<file path="src/rtl/motion_arbiter.sv">
// motion_arbiter: top-level drive-path sequencer. Alternates spiral_move and
// turn_around_move, separated by a motors-off settle gap, and muxes the
// active behaviour's speed/command onto the motor bus.
module motion_arbiter #(
    parameter int          SETTLE_CYCLES = 4,
    parameter int          TURN_TIMEOUT  = 1023,
    parameter logic [9:0]  LFSR_SEED     = 10'h2A5,
    parameter int          CNT_W         = 8
) (
    input  logic             clk,
    input  logic             rst,
    input  logic             start,
    input  logic             stop,
    input  logic             bump,
    input  logic             done_spin,
    input  logic [2:0]       spiral_speed,
    input  logic [9:0]       spiral_cmd,
    input  logic [2:0]       turn_speed,
    input  logic [9:0]       turn_cmd,
    output logic             spiral_enable,
    output logic             turn_enable,
    output logic [9:0]       random_angle,
    output logic [2:0]       output_speed,
    output logic [9:0]       motion_command,
    output logic [1:0]       state,
    output logic [CNT_W-1:0] bump_count,
    output logic             timeout_flag
);

    localparam int SET_W = (SETTLE_CYCLES > 1) ? $clog2(SETTLE_CYCLES) : 1;
    localparam int TO_W  = (TURN_TIMEOUT > 1) ? $clog2(TURN_TIMEOUT) : 1;

    typedef enum logic [1:0] {
        ST_IDLE   = 2'd0,
        ST_SETTLE = 2'd1,
        ST_SPIRAL = 2'd2,
        ST_TURN   = 2'd3
    } state_t;

    state_t            cur_state;
    state_t            nxt_state;
    state_t            pend_state;
    state_t            nxt_pend;
    logic [SET_W-1:0]  settle_cnt;
    logic [SET_W-1:0]  nxt_settle;
    logic [TO_W-1:0]   turn_cnt;
    logic [TO_W-1:0]   nxt_turn;
    logic              accept_bump;
    logic              turn_timeout;
    logic [2:0]        nxt_speed;
    logic [9:0]        nxt_cmd;
    logic [9:0]        lfsr;

    // Enables and state are decoded straight from the state register
    assign state         = cur_state;
    assign spiral_enable = (cur_state == ST_SPIRAL);
    assign turn_enable   = (cur_state == ST_TURN);

    // State register together with the settle and turn-timeout counters
    always_ff @(posedge clk or negedge rst) begin
        if (!rst) begin
            cur_state  <= ST_IDLE;
            pend_state <= ST_SPIRAL;
            settle_cnt <= '0;
            turn_cnt   <= '0;
        end else begin
            cur_state  <= nxt_state;
            pend_state <= nxt_pend;
            settle_cnt <= nxt_settle;
            turn_cnt   <= nxt_turn;
        end
    end

    // Next-state logic; stop overrides every other event, and the bus is only
    // loaded while the current mode persists so every gap drives zero
    always_comb begin
        nxt_state    = cur_state;
        nxt_pend     = pend_state;
        nxt_settle   = settle_cnt;
        nxt_turn     = '0;
        accept_bump  = 1'b0;
        turn_timeout = 1'b0;
        nxt_speed    = 3'd0;
        nxt_cmd      = 10'd0;

        case (cur_state)
            ST_IDLE: begin
                if (start) begin
                    nxt_state  = ST_SETTLE;
                    nxt_pend   = ST_SPIRAL;
                    nxt_settle = SET_W'(SETTLE_CYCLES - 1);
                end
            end
            ST_SETTLE: begin
                if (settle_cnt == '0) begin
                    nxt_state = pend_state;
                end else begin
                    nxt_settle = settle_cnt - SET_W'(1);
                end
            end
            ST_SPIRAL: begin
                if (bump) begin
                    accept_bump = 1'b1;
                    nxt_state   = ST_SETTLE;
                    nxt_pend    = ST_TURN;
                    nxt_settle  = SET_W'(SETTLE_CYCLES - 1);
                end
            end
            ST_TURN: begin
                if (done_spin) begin
                    nxt_state  = ST_SETTLE;
                    nxt_pend   = ST_SPIRAL;
                    nxt_settle = SET_W'(SETTLE_CYCLES - 1);
                end else if (turn_cnt == TO_W'(TURN_TIMEOUT - 1)) begin
                    turn_timeout = 1'b1;
                    nxt_state    = ST_SETTLE;
                    nxt_pend     = ST_SPIRAL;
                    nxt_settle   = SET_W'(SETTLE_CYCLES - 1);
                end else begin
                    nxt_turn = turn_cnt + TO_W'(1);
                end
            end
            default: begin
                nxt_state = ST_IDLE;
            end
        endcase

        if (stop) begin
            nxt_state    = ST_IDLE;
            accept_bump  = 1'b0;
            turn_timeout = 1'b0;
        end

        if (nxt_state == cur_state) begin
            if (cur_state == ST_SPIRAL) begin
                nxt_speed = spiral_speed;
                nxt_cmd   = spiral_cmd;
            end else if (cur_state == ST_TURN) begin
                nxt_speed = turn_speed;
                nxt_cmd   = turn_cmd;
            end
        end
    end

    // Free-running LFSR, angle capture, bump counter, timeout flag and motor bus
    always_ff @(posedge clk or negedge rst) begin
        if (!rst) begin
            lfsr           <= LFSR_SEED;
            random_angle   <= '0;
            bump_count     <= '0;
            timeout_flag   <= 1'b0;
            output_speed   <= '0;
            motion_command <= '0;
        end else begin
            lfsr <= {lfsr[8:0], lfsr[9] ^ lfsr[6]};
            if (accept_bump) begin
                random_angle <= lfsr;
                if (bump_count != {CNT_W{1'b1}}) begin
                    bump_count <= bump_count + CNT_W'(1);
                end
            end
            if (turn_timeout) begin
                timeout_flag <= 1'b1;
            end
            output_speed   <= nxt_speed;
            motion_command <= nxt_cmd;
        end
    end

endmodule

</file>
<file path="config.mk">
export PLATFORM = ihp-sg13g2
export DESIGN_NAME = motion_arbiter
export DESIGN_NICKNAME = d
export VERILOG_FILES = /design/src/rtl/motion_arbiter.sv
export SDC_FILE = /design/constraint.sdc
export NUM_CORES = 1
export LEC_CHECK = 0
export ABC_AREA = 1
export BUFFER_PORTS_ARGS = -buffer_cell sg13g2_buf_4
export CAP_MARGIN = 40
export CORE_UTILIZATION = 40
export CTS_CLUSTER_DIAMETER = 120
export DETAILED_ROUTE_END_ITERATION = 12
export PLACE_DENSITY_LB_ADDON = 0.08
export SYNTH_ARGS = -nofsm -noshare
export SYNTH_HDL_FRONTEND = slang
export SYNTH_SLANG_ARGS = --single-unit
</file>
<file path="constraint.sdc">
create_clock -name clk -period 1.1 [get_ports clk]
set_clock_uncertainty 0.05 [all_clocks]
set_input_delay 0.22 -clock clk [delete_from_list [all_inputs] [get_ports clk]]
set_output_delay 0.22 -clock clk [all_outputs]
set_load 0.05 [all_outputs]
</file>
# After elaboration in Yosys (flattened, before gate mapping)
# Cells that the tools add are included.
# word_totals
mem_count	0
romBits	0
elab_cells	63
register_bits	58
latchBits	0
in_bits	32
mem_bits_rw	0
# op_classes
bitwise_logic	1
shift	0
magnitude_cmp	0
reduce_logical	6
n_eq_ne	10
mux	33
add_sub_neg	3
n_mul	0
div_mod_pow	0
# ops
cell	count
2-to-1 mux 10 bit	6
2-to-1 mux 2 bit	14
case mux 2 bit (4 select lines)	2
adder 10 x 1 -> 10 bit, second input constant	1
== test 10 bit, second input constant	1
2-to-1 mux 3 bit	3
adder 8 x 1 -> 8 bit, second input constant	1
!= test 8 bit, second input constant	1
AND reduction 4 bit	2
2-to-1 mux 1 bit	7
!= test 2 bit, second input constant	3
case mux 2 bit (3 select lines)	1
== test 2 bit, second input constant	2
logical NOT 2 bit	2
!= test 3 x 2 -> 1 bit, second input constant	1
nonzero test 3 bit	1
== test 2 x 1 -> 1 bit, second input constant	1
== test 2 bit	1
AND reduction 2 bit	1
subtractor 2 x 1 -> 2 bit, second input constant	1
XOR 1 bit	1

# Logic depth before layout (Yosys ltp)
# Gate-level depths: netlist of the first run.
# depth
word_depth	7
ltp_mapped	12
ltp_nobuf	11

# Worst setup path before layout of the first run
# No wires, ideal clock.
# synth_timing
kind	register to register
startpoint	register cur_state[1], in the netlist state[1]
endpoint	register bump_count[3]
stages_incl_launch_ff	9
slack_ns	-0.200
arrival_ns	1.121
cell_sequence	dfrbpq_1 inv_1 nor2_2 inv_1 nor3_2 inv_1 a21oi_2 nand2b_2 xnor2_1
# synth_via
elab_chain_len	4
# synth_lines
item	line	text
from (decl)	40	state_t cur_state;
from (signal assigned)	67	cur_state <= nxt_state;
== test 2 bit	86	case (cur_state)
2-to-1 mux 1 bit	86	
2-to-1 mux 1 bit	128	if (stop) begin
AND reduction 2 bit (no source line)	n/a	
to (signal assigned)	159	bump_count <= bump_count + CNT_W'(1);
to (decl)	26	output logic [CNT_W-1:0] bump_count,
# No other way between the ends.
# A chain may end at the register's enable or synchronous reset.

# Worst setup path after layout of the first run
# Same ends and word-level chain as after synthesis.

==> metrics, run 1 <==
status finished, violations left; failing checks fanout limit, setup timing; Yosys reg bits 57; FMAX 835 MHz; CP Launch Point state[1]$_DFF_PN0_; buffers added on ports 67; total power between 6 and 7 mW; Worst-path clk slew 0.03 ns; peak fanout along the critical path 8; Synth-to-Final Area Change 57.0%; pin count of the biggest net entering global routing 17; Worst Path Buf+Inv 5; max incr delay on CP 0.23 ns; ratio of cells with drive above 1 in the final layout 37.9%; final hold violations 0; grt Metal2 use between 10% and 20%; reg2reg path depth 10; Synth Area per Inst around 17 um^2; synthesized netlist net count between 200 and 300; drt first pass iters 4; full die area 0.0195 mm^2; fin. max-slew vios 0; # rows 27; FF-to-FF Start state[1]$_DFF_PN0_; leakage 286 nW; CTS H-tree depth 4; final number of setup-violating endpoints 30; largest cells by area after synthesis dfrbpq_1, inv_1, nand2_1, nor2_1, nor2b_1; pre-CTS worst setup slack -0.0783 ns; ANT nets after route 0; root buf cell buf_4; global-route wire length before repair 13900 um; vias per inst 4.89; Final Util 64.9%; Hold Crit Class in2async; cell mode on critical path inv_4; unrepaired setup endpoints after global routing true; Worst EP arrival between 1 and 1.5 ns; 1st-iter DRT viols 108; CTS sink cnt 57; Startpoint Class register; initial antenna violation count 0; CTS tree built; Die Wd 140 um; Worst Slack Setup Final -0.0970 ns; Tcrit/Tclk final 109%; commonest cells in the netlist dfrbpq_1, inv_1, nand2_1; Metal4 Usage GRT 0%; max-fanout violation count 1; detailed-route wire length per cell just over 20 um; CTS Buf Count 17; Final Cell Area 0.00690 mm^2; Tmin final 1.20 ns; Worst-Margin Slew 0.234 ns; antenna cells 0; nets 448; maxcap violations 0; cells after synthesis between 200 and 300; placer congestion estimate 0.518; DP HPWL 6400 um; kind of critical path reg2reg; gr usage total 6.58%; worst endpoint required time 1.26 ns; maximum vdd drop 9.79 mV; CP Cell Sequence inv_4 -> nor2_2 -> buf_2 -> inv_4 -> nor3_2 -> inv_1 -> a21oi_2 -> buf_8 -> nand2b_2 -> xnor2_1; count leader, synth dfrbpq_1; Crit path max-delay family buffers and inverters; Netlist cell types 24; Synth Flop Type dfrbpq_1; Seq/Total Area, Yosys 63.6%; Clock Path Buffers 2; Worst path slowest cell dfrbpq_2; Ys Warns 1; Power Density between 800 and 900 mW/mm^2; GRT overflow 0; Die H 140 um; I/O pin count 68; placed standard-cell area between 0.005 and 0.006 mm^2; busiest grt layer Metal2; Via Count 2090; Post-Syn Area 0.00439 mm^2; fillers roughly 560; reg2reg end bump_count[3]$_DFFE_PN0P_; Worst Setup End Kind register; slew margin rel. roughly nine tenths; Clock Latency Late Sink 0.33 ns; vias in the first global route 2155; tap cell count 0; Initial Util 41.3%; post-synth top area share between 60% and 70%; DRC 0; GR Util Metal3 about a tenth; total core area between 0.01 and 0.015 mm^2; final WL 8820 um; Worst R2R Setup Slack -0.1 ns; largest area contributor in the netlist dfrbpq_1
repair_timing:
action	4_1_cts	5_1_grt
endpoints found under the setup margin	31	46
hold endpoints to repair	1	0
setup buffers	16	12
gates resized for setup	19	62
pin swaps	5	14
hold buffers	1	0
how the worst max path moves through the flow:
stage	slack, ns	depth (start not counted)	end
final	-0.1	10	bump_count[3]$_DFFE_PN0P_
after global routing	-0.21	10	bump_count[3]$_DFFE_PN0P_
after CTS	-0.08	9	bump_count[3]$_DFFE_PN0P_
after detailed placement	-0.08	9	motion_command[3]$_DFF_PN0_
after global placement	-0.04	9	motion_command[9]$_DFF_PN0_
after floorplan	-0.07	6	motion_command[2]$_DFF_PN0_
state kept, by name, indices dropped and copies added, names as in the netlist:
signal / cells
bump_count: 8
motion_command: 10
settle_cnt: 2
timeout_flag: 1
lfsr: 10
output_speed: 3
turn_cnt: 10
random_angle: 10
state: 2
pend_state: 1
worst reg2reg max path: cells and delay by family (launching register included):
family	cells	stage delay [ns]
DFF	1	0.23
buffers and inverters	5	0.35
and+or+nand+nor	3	0.29
xor gates and xnor gates	1	0.09
AOI/OAI and AO/OA	1	0.08
placed cells by master, fill, tap and decap left out, drive strengths merged:
master and count:
xor2 2, nor3 10, nand3 6, a21oi 20
mux2 1, a22oi 1, buf 170, and2 1
inv 50, nor2b 20, a21o 1, nand2 32
nor2 28, o21ai 20, xnor2 3, nand2b 4
dlygate4sd3 1, dfrbpq 57
report_power, final:
group          switching, mW  internal (mW)
clock                  0.611           1.17
sequential            0.0913           3.08
combinational          0.620          0.474
total                   1.32           4.73
layer usage:
| layer | vias to the layer above | wire length (um) |
|---|---|---|
| Metal5 | - | 0 |
| Metal2 | 877 | 5170 |
| Metal1 | 1183 | - |
| Metal3 | 30 | 3510 |
| Metal4 | 0 | 140 |
layout make-up:
class	count	area, um^2	area share [%]
sequential	57	2810	40.7
clock inverter	7	38.1	0.552
multi-input combinational	149	1490	21.6
inverter	43	261	3.79
clock buffer	23	435	6.31
timing repair buffer	148	1870	27.1
cells by family after synthesis:
kind of cell / synth area share [%]
and+or+nand+nor: 18.9
DFF: 63.6
buffers and inverters: 6.53
AOI/OAI and AO/OA: 8.92
xor gates and xnor gates: 1.65
muxes: 0.413
stage by stage:
stage / hold slack, ns / std cells / TNS, ns
final: 0.0413 / 427 / -1.54
after global routing: 0.0222 / 427 / -5.12
after CTS: 0.0419 / 417 / -1.53
after detailed placement: 0.156 / 370 / -1.02
after global placement: 0.152 / 370 / -0.570
after floorplan: 0.143 / 255 / -0.904
Note: power is estimated with default switching activity, not from simulation.
==> run 2: changes to the inputs <==
--- a/config.mk
+++ b/config.mk
@@ -5,11 +5,12 @@
 export SDC_FILE = /design/constraint.sdc
 export NUM_CORES = 1
 export LEC_CHECK = 0
-export ABC_AREA = 1
+export ABC_AREA = 0
 export BUFFER_PORTS_ARGS = -buffer_cell sg13g2_buf_4
 export CAP_MARGIN = 40
 export CORE_UTILIZATION = 40
 export CTS_CLUSTER_DIAMETER = 120
+export CTS_CLUSTER_SIZE = 5
 export DETAILED_ROUTE_END_ITERATION = 12
 export PLACE_DENSITY_LB_ADDON = 0.08
 export SYNTH_ARGS = -nofsm -noshare
==> constraint.sdc (replaced) <==
create_clock -name clk -period 1.5 [get_ports clk]
set_clock_uncertainty 0.05 [all_clocks]
set_input_delay 0.3 -clock clk [delete_from_list [all_inputs] [get_ports clk]]
set_output_delay 0.3 -clock clk [all_outputs]
set_load 0.05 [all_outputs]
==> run 2 against run 1 <==
Compared with the run above: the flow finishes with violations (fanout limit); setup slack better by 0.27 ns; sequential share of layout area grew 5.0 points; critical endpoint is now spiral_enable; wire length about the same; largest power group unchanged; global-route usage fell by 0.29 points; die area rose by 3.2%; design area is 11% lower; via count is 2.2% lower; core utilization fell by 8.7 points; clock power decreased by 30%.
==> metrics, run 2 <==
status finished, violations left; failing checks fanout limit; antenna cells 0 (unchanged); hold_ws 0.110 ns (+0.0683 ns); final WL 8820 um (about the same); Post-CTS Setup Inserts 0 (-16); Worst Setup End Kind output port; FMAX 753 MHz; maxcap violations 0 (unchanged); max-fanout violation count 1 (unchanged); Tmin final 1.33 ns; total core area 0.0109 mm^2 (+2.3%); maximum vdd drop 7.40 mV (-24%); root buf cell buf_4; Yosys reg bits 57 (unchanged); Worst EP arrival 0.98 ns (-0.38 ns); Clock Latency Late Sink 0.33 ns (about the same); Startpoint Class register; cells after synthesis 235 (-7.8%); Synth Area per Inst 19.5 um^2 (+13%); slew margin rel. 87.2% (-3.5 points); CTS Buf Count 17 (unchanged); hold_sp spiral_cmd[4]; GRT overflow 0 (unchanged); top routing layer used Metal4; CTS tree built; initial antenna violation count 0 (unchanged); tap cell count 0 (unchanged); commonest non-fill, non-tap cell in the layout buf_4; FF-to-FF Start state[1]$_DFF_PN0_; full die area 0.0202 mm^2 (+3.2%); Power Density 638 mW/mm^2 (-27%); Post-Syn Area 0.00458 mm^2 (+4.2%); Synth Flop Type dfrbpq_1; Worst path slowest cell dfrbpq_1; DRC 0 (unchanged); final number of setup-violating endpoints 0 (-100%); I/O pin count 68 (unchanged); vias in the first global route 2137 (-0.84%); count leader, synth dfrbpq_1; gr usage total 6.29% (-0.29 points); Metal3 routed WL 3870 um (+10%); detailed-route wire length per cell 25.4 um (+23%); total negative slack 0 ns (+1.54 ns); # rows 27 (unchanged); nets 374 (-17%); vias per inst 5.89 (+20%); fin. max-slew vios 0 (unchanged); Crit path max-delay family flip-flops; global-route wire length before repair 13800 um (-1.3%); Synth-to-Final Area Change 33.6%; ratio of cells with drive above 1 in the final layout 26.2% (-12 points); kind of critical path reg2out; post-synth top area share 61.0% (-2.6 points); worst endpoint required time 1.15 ns (-0.11 ns); largest area contributor in the netlist dfrbpq_1; Worst Path Buf+Inv 1 (-4); commonest cells in the netlist dfrbpq_1, inv_1, nand2_1; placer congestion estimate 0.508 (-2.0%); Initial Util 42.1% (+0.77 points); Netlist cell types 26 (+8.3%); Hold Crit Class in2reg; Die H 142 um (+1.6%); buffers added on ports 67 (unchanged); Ys Warns 1 (unchanged); DP HPWL 6950 um (+8.7%); leakage 335 nW (+17%); CP Cell Sequence nor2b_2 -> buf_4; CTS H-tree depth 4 (unchanged); Via Count 2043 (-2.2%); drt first pass iters 4 (unchanged); CTS sink cnt 57 (unchanged); synthesized netlist net count 267 (-7.0%); WL Metal4 94 um (-33%); Metal2 Wirelength 4850 um (-6.3%); PostCTS Resize Cnt 0 (-19); total power 3.90 mW (-36%); Worst-path clk slew 0.03 ns (about the same); Seq/Total Area, Yosys 61.0% (-2.6 points); Worst-Margin Slew 0.321 ns (+0.0872 ns); 1st-iter DRT viols 212 (+96%); largest cells by area after synthesis dfrbpq_1, a221oi_1, nand3b_1, nand4_1, nand2_1; final hold violations 0 (unchanged); unrepaired setup endpoints after global routing false; max incr delay on CP 0.27 ns (+0.04 ns); peak fanout along the critical path 7 (-1); ANT nets after route 0 (unchanged); Final Util 56.2% (-8.7 points); CP Launch Point state[1]$_DFF_PN0_; Die Wd 142 um (+1.6%); commonest cells after routing, fill and taps aside buf_4, dfrbpq_1, buf_1, inv_1, nand2_1; Clock Path Buffers 2 (unchanged); Tcrit/Tclk final between 80 and 90%; pin count of the biggest net entering global routing 17 (unchanged); hold buffer count at CTS 0 (-1)
-- run 2: cell families after synthesis --
kind of cell,count (synthesis),synth area share [%]
flip-flops,57,61.0
buffers and inverters,33,5.39
AND/OR/NAND/NOR,90,18.6
multiplexers,3,1.19
XOR/XNOR,15,4.76
AO/OA/AOI/OAI,37,9.04
-- run 2: routing by layer --
| layer | GRT usage, % | up-vias |
|---|---|---|
| Metal4 | 0 | 0 |
| Metal3 | 9.80 | 30 |
| Metal2 | 16.0 | 916 |
| Metal5 | 0 | - |
| Metal1 | - | 1097 |
-- run 2: area by class of cell --
| cell class | count | area [um^2] |
|---|---|---|
| Clock inverter | 7 | 38.1 |
| Clock buffer | 17 | 392 |
| Multi-Input combinational cell | 145 | 1540 |
| Sequential cell | 57 | 2790 |
| Timing Repair Buffer | 102 | 1250 |
| Inverter | 19 | 103 |
| Fill cell | 608 | 4760 |
-- run 2: stage by stage --
| step | std cells | worst slack, ns | cell area [um^2] |
|---|---|---|---|
| after floorplan | 235 | 0.0503 | 4580 |
| after global placement | 323 | 0.144 | 5680 |
| after detailed placement | 323 | 0.114 | 5680 |
| after CTS | 347 | 0.168 | 6110 |
| after global routing | 347 | 0.0575 | 6110 |
| final | 347 | 0.172 | 6110 |
-- run 2: power breakdown --
part | internal (mW) | total [mW] | switching [mW]
Clock | 0.815 | 1.25 | 0.433
Combinational | 0.183 | 0.451 | 0.267
Sequential | 2.15 | 2.20 | 0.0495
Total | 3.15 | 3.90 | 0.750
-- run 2: worst paths after layout --
path | slack, ns | end | cells after the start
max in group asynchronous | 0.84 | lfsr[2]$_DFF_PN1_ | 3
min | 0.11 | motion_command[4]$_DFF_PN0_ | 3
max reg2reg | 0.18 | motion_command[3]$_DFF_PN0_ | 5
min in group asynchronous | 0.26 | turn_cnt[8]$_DFF_PN0_ | 2
max | 0.17 | spiral_enable | 2
min reg2reg | 0.16 | lfsr[4]$_DFF_PN0_ | 0
-- run 2: worst min-delay path, cell delays in order --
cell and delay, ns:
buf_4 0.06, nand3b_1 0.04, a221oi_1 0.06
==> run 3: changes to the inputs <==
==> constraint.sdc (replaced) <==
create_clock -name clk -period 1.55 [get_ports clk]
set_clock_uncertainty 0.05 [all_clocks]
set_input_delay 0.31 -clock clk [delete_from_list [all_inputs] [get_ports clk]]
set_output_delay 0.31 -clock clk [all_outputs]
set_load 0.05 [all_outputs]
==> run 3 against run 2 <==
Compared with the run above: the run still ends with fanout limit unresolved; critical endpoint is now turn_enable; register-to-register slack improved by 0.04 ns; flip-flop and latch count unchanged; clock power decreased by 3%; hold slack improved by 0.017 ns; critical path type unchanged; non-clock buffer count decreased by 5; final cell count decreased by 1.4%; core utilization decreased by 0.20 points; first-iteration DRC count decreased by 18%.
==> metrics, run 3 (synthesis results as in run 2) <==
pin count of the biggest net entering global routing 17 (unchanged); Worst path slowest cell dfrbpq_1; detailed-route wire length per cell 25.8 um (+1.6%); unrepaired setup endpoints after global routing false; CTS tree built; gr usage total 6.52% (+0.23 points); # rows 27 (unchanged); max incr delay on CP 0.24 ns (-0.03 ns); hold buffer count at CTS 0 (unchanged); status finished, violations left; Synth-to-Final Area Change 33.1%; Hold Crit Class in2async; commonest cells after routing, fill and taps aside buf_4, dfrbpq_1, inv_1, buf_1; total power 3.77 mW (-3.3%); Worst Setup End Kind output port; CTS Buf Count 17 (unchanged); Via Count 1979 (-3.1%); DRC 0 (unchanged); final WL 8830 um (+0.14%); Metal3 routed WL 3940 um (+1.9%); CTS sink cnt 57 (unchanged); vias in the first global route 2126 (-0.51%); fin. max-slew vios 0 (unchanged); Initial Util 42.1% (unchanged); kind of critical path reg2out; WL Metal4 127 um (+35%); Die H 142 um (unchanged); commonest non-fill, non-tap cell in the layout buf_4; maximum vdd drop 7.55 mV (+2.0%); I/O pin count 68 (unchanged); worst endpoint required time 1.19 ns (+0.04 ns); Die Wd 142 um (unchanged); Worst-Margin Slew 0.340 ns (+0.0195 ns); vias per inst 5.79 (-1.7%); Worst EP arrival 0.98 ns (about the same); Post-CTS Setup Inserts 0 (unchanged); initial antenna violation count 0 (unchanged); Final Util 56.0% (-0.20 points); peak fanout along the critical path 6 (-1); final hold violations 0 (unchanged); final number of setup-violating endpoints 0 (unchanged); 1st-iter DRT viols 173 (-18%); Worst-path clk slew 0.03 ns (about the same); root buf cell buf_4; Startpoint Class register; placer congestion estimate 0.509 (+0.20%); Clock Path Buffers 2 (unchanged); ratio of cells with drive above 1 in the final layout 26.6% (+0.38 points); total negative slack 0 ns (unchanged); CP Cell Sequence buf_1 -> nand2_1 -> inv_1 -> buf_4; ANT nets after route 0 (unchanged); failing checks fanout limit; maxcap violations 0 (unchanged); tap cell count 0 (unchanged); GRT overflow 0 (unchanged); DP HPWL 6970 um (+0.28%); Tcrit/Tclk final 86.6%; CTS H-tree depth 4 (unchanged); Tmin final 1.34 ns; leakage 338 nW (+1.0%); drt first pass iters 4 (unchanged); hold_ws 0.127 ns (+0.0170 ns); slew margin rel. 86.4% (-0.78 points); antenna cells 0 (unchanged); nets 369 (-1.3%); full die area 0.0202 mm^2 (unchanged); fillers 599 (-1.5%); FMAX about 740 MHz; buffers added on ports 67 (unchanged); max-fanout violation count 1 (unchanged); reg2reg path depth 6 (+1); PostCTS Resize Cnt 0 (unchanged); top routing layer used Metal4; total core area 0.0109 mm^2 (unchanged); global-route wire length before repair 14100 um (+2.3%); Metal2 Wirelength 4760 um (-1.9%); Clock Latency Late Sink 0.33 ns (about the same); Power Density 619 mW/mm^2 (-3.0%)
==> run 3: cell count changes in the layout (fill, tap and decap cells not counted) <==
cell   change
buf_2      -1
buf_8      +1
buf_1      -5
==> run 3: worst paths after layout <==
check	startpoint	end	slack (ns)
min in group clk	spiral_cmd[7]	motion_command[7]$_DFF_PN0_	0.13
setup / recovery	state[1]$_DFF_PN0_	turn_enable	0.21
max in group asynchronous	rst	settle_cnt[1]$_DFFE_PN0P_	0.89
hold reg to reg	lfsr[3]$_DFF_PN0_	lfsr[4]$_DFF_PN0_	0.15
setup reg to reg	state[1]$_DFF_PN0_	output_speed[2]$_DFF_PN0_	0.22
hold / removal	rst	motion_command[4]$_DFF_PN0_	0.13
==> run 3: routing by layer <==
metal   up-vias  GRT usage, %
Metal5        -             0
Metal4        0             0
Metal3       34          10.4
Metal2      867          16.3
Metal1     1078             -
==> run 3: final cells by class <==
cell class	instances	area, um^2	share of cell area (%)
clock buffers	17	392	6.43
clock inverters	7	38.1	0.625
inverters	19	103	1.70
multi-input cells	145	1540	25.3
flip-flops and latches	57	2790	45.8
repair buffers	97	1220	20.1
==> run 3: per-stage QoR <==
stage / setup slack, ns / instances / instance area (um^2)
after floorplan: 0.100 / 235 / 4580
after detailed placement: 0.164 / 318 / 5660
final: 0.207 / 342 / 6090
after CTS: 0.188 / 342 / 6090
after global routing: 0.101 / 342 / 6090
after global placement: 0.178 / 318 / 5660
==> run 3: worst max-delay path: cells and delay by family, from the launching register on <==
kind                   cells  cell delay [ns]
flip-flops                 1             0.24
AND/OR/NAND/NOR            1             0.10
buffers and inverters      3             0.30
==> run 3: report_power, final <==
part | switching, mW | internal (mW) | total, mW
Combinational | 0.258 | 0.177 | 0.435
Sequential | 0.0467 | 2.08 | 2.13
Clock | 0.418 | 0.789 | 1.21
